===== config.mk =====
export PLATFORM = asap7
export DESIGN_NAME = mem_arbiter_n
export DESIGN_NICKNAME = d
export VERILOG_FILES = /design/src/rtl/mem_arbiter_n.sv
export SDC_FILE = /design/constraint.sdc
export NUM_CORES = 1
export LEC_CHECK = 0
export BUFFER_PORTS_ARGS = -buffer_cell BUFx2_ASAP7_75t_R
export CORE_AREA = 1.5 1.5 55.9 56.1
export CORNER = WC
export CTS_CLUSTER_SIZE = 12
export DETAILED_ROUTE_END_ITERATION = 16
export DIE_AREA = 0 0 57.4 57.6
export PLACE_DENSITY = 0.32
export SETUP_SLACK_MARGIN = 40.0
export SYNTH_ARGS = -nofsm -noshare
export SYNTH_HDL_FRONTEND = slang
export SYNTH_SLANG_ARGS = --single-unit

===== constraint.sdc =====
# times in ps, capacitances in fF
create_clock -name clk -period 540 [get_ports clk]
set_clock_uncertainty 15 [all_clocks]
set_input_delay 27 -clock clk [delete_from_list [all_inputs] [get_ports clk]]
set_output_delay 27 -clock clk [all_outputs]
set_load 0.5 [all_outputs]

===== src/rtl/mem_arbiter_n.sv =====
// -----------------------------------------------------------------------------
// mem_arbiter_n
// N-channel cacheline arbiter. It grants one requester at a time and holds the
// grant for the whole transaction. It registers the winning request onto a
// single downstream line port and routes the downstream response back to the
// winner.
//
// Build option:
//   ARB_RR_EN  defined   -> round-robin arbitration with a rotating pointer
//              undefined -> fixed priority, lowest requesting index wins
//
// Ports:
//   clk, rst        clock and synchronous active-high reset
//   ch_read         per-channel read request (level, held until ch_resp)
//   ch_write        per-channel write request (level); read+write means write
//   ch_address      packed per-channel addresses, channel i at [i*ADDR_W +: ADDR_W]
//   ch_wdata        packed per-channel write lines, channel i at [i*LINE_W +: LINE_W]
//   ch_rdata        read line broadcast to all channels, pass-through of mem_rdata
//   ch_resp         one-hot completion pulse to the granted channel
//   mem_read/write  registered downstream command, never both set
//   mem_address     registered downstream address
//   mem_wdata       registered downstream write line
//   mem_rdata       downstream read line
//   mem_resp        downstream completion pulse
//   grant_valid     a channel currently owns the downstream port
//   grant_id        index of the owning channel, 0 when idle
// -----------------------------------------------------------------------------
module mem_arbiter_n #(
    parameter int NUM_CH = 3,
    parameter int ADDR_W = 32,
    parameter int LINE_W = 256,
    localparam int ID_W  = $clog2(NUM_CH)
) (
    input  logic                     clk,
    input  logic                     rst,
    input  logic [NUM_CH-1:0]        ch_read,
    input  logic [NUM_CH-1:0]        ch_write,
    input  logic [NUM_CH*ADDR_W-1:0] ch_address,
    input  logic [NUM_CH*LINE_W-1:0] ch_wdata,
    output logic [LINE_W-1:0]        ch_rdata,
    output logic [NUM_CH-1:0]        ch_resp,
    output logic                     mem_read,
    output logic                     mem_write,
    output logic [ADDR_W-1:0]        mem_address,
    output logic [LINE_W-1:0]        mem_wdata,
    input  logic [LINE_W-1:0]        mem_rdata,
    input  logic                     mem_resp,
    output logic                     grant_valid,
    output logic [ID_W-1:0]          grant_id
);

    typedef enum logic {
        IDLE = 1'b0,
        BUSY = 1'b1
    } state_t;

    state_t              state;
    logic [NUM_CH-1:0]   req;
    logic                hit;
    logic [ID_W-1:0]     win;
    logic [ADDR_W-1:0]   win_address;
    logic [LINE_W-1:0]   win_wdata;
    logic                win_write;

`ifdef ARB_RR_EN
    logic [ID_W-1:0]     rr_ptr;
`endif

    assign req = ch_read | ch_write;

    // Winner selection. In round-robin mode the first pass only considers
    // channels at or above the pointer; the second pass picks the lowest
    // requester, which is the wrapped part of the search. Fixed priority is
    // just the second pass on its own.
    always_comb begin
        // NOTE: every variable assigned in always_comb gets a default first,
        // so no path leaves it unassigned and no latch is inferred.
        hit = 1'b0;
        win = '0;
`ifdef ARB_RR_EN
        for (int i = 0; i < NUM_CH; i++) begin
            if (!hit && req[i] && (ID_W'(i) >= rr_ptr)) begin
                hit = 1'b1;
                win = ID_W'(i);
            end
        end
`endif
        for (int i = 0; i < NUM_CH; i++) begin
            if (!hit && req[i]) begin
                hit = 1'b1;
                win = ID_W'(i);
            end
        end
    end

    // Fields of the winning channel. Comparing against each legal index means
    // a non-power-of-2 NUM_CH can never select a slice outside the buses.
    always_comb begin
        win_address = '0;
        win_wdata   = '0;
        win_write   = 1'b0;
        for (int i = 0; i < NUM_CH; i++) begin
            if (win == ID_W'(i)) begin
                win_address = ch_address[i*ADDR_W +: ADDR_W];
                win_wdata   = ch_wdata[i*LINE_W +: LINE_W];
                win_write   = ch_write[i];
            end
        end
    end

    // The response is routed combinationally so the requester sees it in the
    // same cycle as mem_resp. A stray mem_resp while IDLE is dropped here.
    always_comb begin
        ch_resp = '0;
        for (int i = 0; i < NUM_CH; i++) begin
            ch_resp[i] = (state == BUSY) && mem_resp && (grant_id == ID_W'(i));
        end
    end

    assign ch_rdata = mem_rdata;

    // NOTE: sequential state is written with non-blocking assignments only,
    // so every register samples values from before the clock edge.
    always_ff @(posedge clk) begin
        if (rst) begin
            state       <= IDLE;
            mem_read    <= 1'b0;
            mem_write   <= 1'b0;
            mem_address <= '0;
            mem_wdata   <= '0;
            grant_valid <= 1'b0;
            grant_id    <= '0;
`ifdef ARB_RR_EN
            rr_ptr      <= '0;
`endif
        end else begin
            case (state)
                IDLE: begin
                    if (hit) begin
                        grant_valid <= 1'b1;
                        grant_id    <= win;
                        mem_address <= win_address;
                        mem_wdata   <= win_wdata;
                        mem_write   <= win_write;
                        mem_read    <= ~win_write;
                        state       <= BUSY;
                    end
                end
                BUSY: begin
                    // Channel inputs are ignored here; the downstream request
                    // stays exactly as latched until the completion arrives.
                    if (mem_resp) begin
                        mem_read    <= 1'b0;
                        mem_write   <= 1'b0;
                        grant_valid <= 1'b0;
                        grant_id    <= '0;
`ifdef ARB_RR_EN
                        if (grant_id == ID_W'(NUM_CH - 1)) begin
                            rr_ptr <= '0;
                        end else begin
                            rr_ptr <= grant_id + 1'b1;
                        end
`endif
                        state       <= IDLE;
                    end
                end
                default: state <= IDLE;
            endcase
        end
    end

endmodule


==> insert_results.sql <==
INSERT INTO impl_metrics (metric_group, metric, value, unit) VALUES
('cells_and_area', 'n_antenna_cell', '0', ''),
('critical_path', 'worstPathRequired', '654', 'ps'),
('cts', 'tritoncts_clock_tree', 'done', ''),
('critical_path', 'timing.critical_path.arrival', '593', 'ps'),
('synth', 'synth_common_cells', '724 x BUFx2_ASAP7_75t_R, 587 x INVx1_ASAP7_75t_R, 294 x DFFHQNx1_ASAP7_75t_R', ''),
('die', 'chipHeight', '57.6', 'um'),
('pwr', 'power_density', '3870', 'mW/mm2'),
('critical_path', 'ff2ff_path_depth', '8', ''),
('synth', 'synth_adder_area_share', '0', '%'),
('cts', 'cts-root-to-sink-buffers', '3', ''),
('cells_and_area', 'drive_gt1_share', '65.8', '%'),
('grt', 'pin_count_of_the_biggest_net_entering_global_routing', '52', ''),
('critical_path', 'worst-setup-path-type', 'reg -> reg', ''),
('job', 'number_of_violations_of_the_max_capacitance_limit', '0', ''),
('detailed_routing', 'post_drt_antenna_nets', '0', ''),
('placed_design', 'gp_congestion', '0.625', ''),
('cts', 'cts_inserted_buffers', '28', ''),
('synth', 'postSynthNetCount', '3962', ''),
('critical_path', 'start_kind', 'register', ''),
('cells_and_area', 'fillCellCount', '13200', ''),
('grt', 'grt_pass1_wl', '26200', 'um'),
('placed_design', 'hpwl_after_detailed_placement', '17600', 'um'),
('cts', 'clk-insertion-delay-late', '130', 'ps'),
('sta', 'max_slew_margin', '26.2', '%'),
('synth', 'synth_cell_types', '22', ''),
('grt', 'grt.overflow.total', '0', ''),
('detailed_routing', 'drt_first_iter_violations', '482', ''),
('synth', 'yosys.cell_count.top_type', 'BUFx2_ASAP7_75t_R', ''),
('cts', 'cts.htree.levels', '1', ''),
('die', 'floorplan.die.width', '57.4', 'um'),
('sta', 'period_share', '88.7', '%'),
('detailed_routing', 'wl', '21000', 'um'),
('sta', 'grt_setup_unrepaired', 'no', ''),
('synth', 'postSynthRegisterBits', '294', ''),
('hold_path', 'hp-class', 'in -> reg', ''),
('sta', 'post-route-worst-setup-slack', '61.0', 'ps'),
('synth', 'syn-instance-count', '2833', ''),
('pwr', 'comb_pwr_share', '35.4', '%'),
('synth', 'synth_top_cell_area_share', '28.8', '%'),
('sta', 'fin_tns_setup', '0', 'ps'),
('run_status', 'outcome', 'finished, final reports clean', ''),
('synth', 'synth-compound-area-share', '34.2', '%'),
('die', 'core-area', '0.00295', 'mm2'),
('pwr', 'net-switching-power', '0.000547', 'W'),
('critical_path', 'crit_path_end_kind', 'register', ''),
('synth', 'synth_area_per_cell', '0.105', 'um2'),
('synth', 'synth_comb_area_leader', 'compound AO/OA/AOI/OAI gates', ''),
('sta', 'timing.final.max_slew_violations', '0', ''),
('sta', 'worst_slew_pin_tran', '236', 'ps'),
('cts', 'cts_setup_buffers', '0', ''),
('critical_path', 'cpMaxStageDelayCell', 'DFFHQNx1_ASAP7_75t_R', ''),
('synth', 'yosys.area_share.simple', '9.19', '%'),
('cts', 'clock_sink_count', '294', ''),
('synth', 'postSynth.asyncResetShare', '0', '%'),
('grt', 'first_global_vias', '29900', ''),
('critical_path', 'timing.critical_path.max_delay_family', 'buffers and inverters', ''),
('critical_path', 'worstPathMaxFanout', '36', ''),
('pwr', 'power.sequential.fraction', '31.8', '%'),
('placed_design', 'worst_slack_at_placement', '49.1', 'ps'),
('cells_and_area', 'final_net_count', '6281', ''),
('pwr', 'share_clk_of_total_power', '32.8', '%'),
('critical_path', 'timing.critical_path.slowest_cell_delay', '85', 'ps'),
('synth', 'syn_std_cell_area', '297', 'um2'),
('die', 'initial_utilization', '10.1', '%'),
('synth', 'ys_top_cells_by_area', 'DFFHQNx1_ASAP7_75t_R 29%, BUFx2_ASAP7_75t_R 18%, AOI22x1_ASAP7_75t_R 14%', ''),
('critical_path', 'timing.critical_path.buf_inv', '5', ''),
('synth', 'synth_ff_type', 'DFFHQNx1_ASAP7_75t_R', ''),
('grt', 'groute.usage.overall', '7.09', '%'),
('detailed_routing', 'route.vias.total', '36900', ''),
('detailed_routing', 'firstDrtPassIters', '4', ''),
('hold_path', 'worstHoldPathCells', '5', '');
## final cells by class
type	count	area (um2)	area share [%]
clock buffers	32	12.3	2.47
clock inverters	1	0.379	0.0763
inverters	587	25.7	5.18
multi-input cells	1183	129	26.0
flip-flops and latches	294	85.7	17.3
well taps	605	17.6	3.55
repair buffers	3058	226	45.4
## worst reg2reg max path, stage by stage, from the launching register on
cell	delay, ps
DFFHQNx1_ASAP7_75t_R	85
BUFx3_ASAP7_75t_R	48
OAI21x1_ASAP7_75t_R	23
BUFx6f_ASAP7_75t_R	45
BUFx6f_ASAP7_75t_R	89
AOI22x1_ASAP7_75t_R	53
BUFx2_ASAP7_75t_R	39
OA211x2_ASAP7_75t_R	51
BUFx2_ASAP7_75t_R	30
## sequential cells by signal (all words and copies together) (netlist names)
register,flops
mem_address,32
state,1
mem_wdata,256
mem_read,1
grant_valid,1
mem_write,1
grant_id,2
## kinds of logic (layout without fill, tap and decap cells)
kind of cell    Yosys count  after routing
flops                   294            294
simple gates            309            309
buf+inv                1356           3678
compound gates          874            874
## stage by stage
step           total power [W]  area (um2)  hold slack, ps  instances
2_1_floorplan         0.000929         297            43.7       2833
3_3_place_gp           0.00111         355            39.0       3963
3_5_place_dp           0.00111         355            39.0       3963
4_1_cts                0.00184         426            -106       4799
5_1_grt                0.00200         497           -6.39       5760
6_report               0.00192         497           0.351       5760
## power groups by stage
stage | registers (W) | logic (W) | clock network, W
after detailed placement | 0.000626 | 0.000481 | 0
after global placement | 0.000627 | 0.000482 | 0
after global routing | 0.000615 | 0.000722 | 0.000663
after CTS | 0.000611 | 0.000577 | 0.000648
final | 0.000612 | 0.000681 | 0.000631
after floorplan | 0.000613 | 0.000316 | 0
## cells in the final DEF (no fill, tap or decap), drive strengths merged
master   instances
AND4             1
AND3           293
AO21           291
OR2              2
NAND2            2
AOI22          288
OAI21            1
CKINVDC          1
AO32             1
OA211          289
AND2             1
DFFHQN         294
BUF           3090
OR4              1
INV            587
NOR2             5
NOR3             2
OR3              2
OA21             4
## timing repair
action,CTS,global route
setup endpoints to repair,3,19
resized for setup,1,2
hold endpoints to repair,294,284
hold buffers,803,961
cloned,0,0
## final timing paths
kind         slack (ps)           from            end
max                  61          state  mem_wdata[97]
min                 0.4  ch_wdata[540]  mem_wdata[28]
max reg2reg          61          state  mem_wdata[97]
min reg2reg         115    grant_valid    grant_valid
## routing by layer
layer / GRT usage [%] / part of all wire [%] / vias to the layer above / wire length [um]
M4: 5.02 / 14 / 1092 / 3000
M2: 14.4 / 37 / 19200 / 7680
M1: - / - / 13500 / -
M3: 11.9 / 40 / 2868 / 8470
M7: 0 / 0 / - / 0
M5: 3.38 / 7.4 / 236 / 1550
M6: 1.03 / 1.5 / 14 / 310
Power figures use the tool's default switching activity.
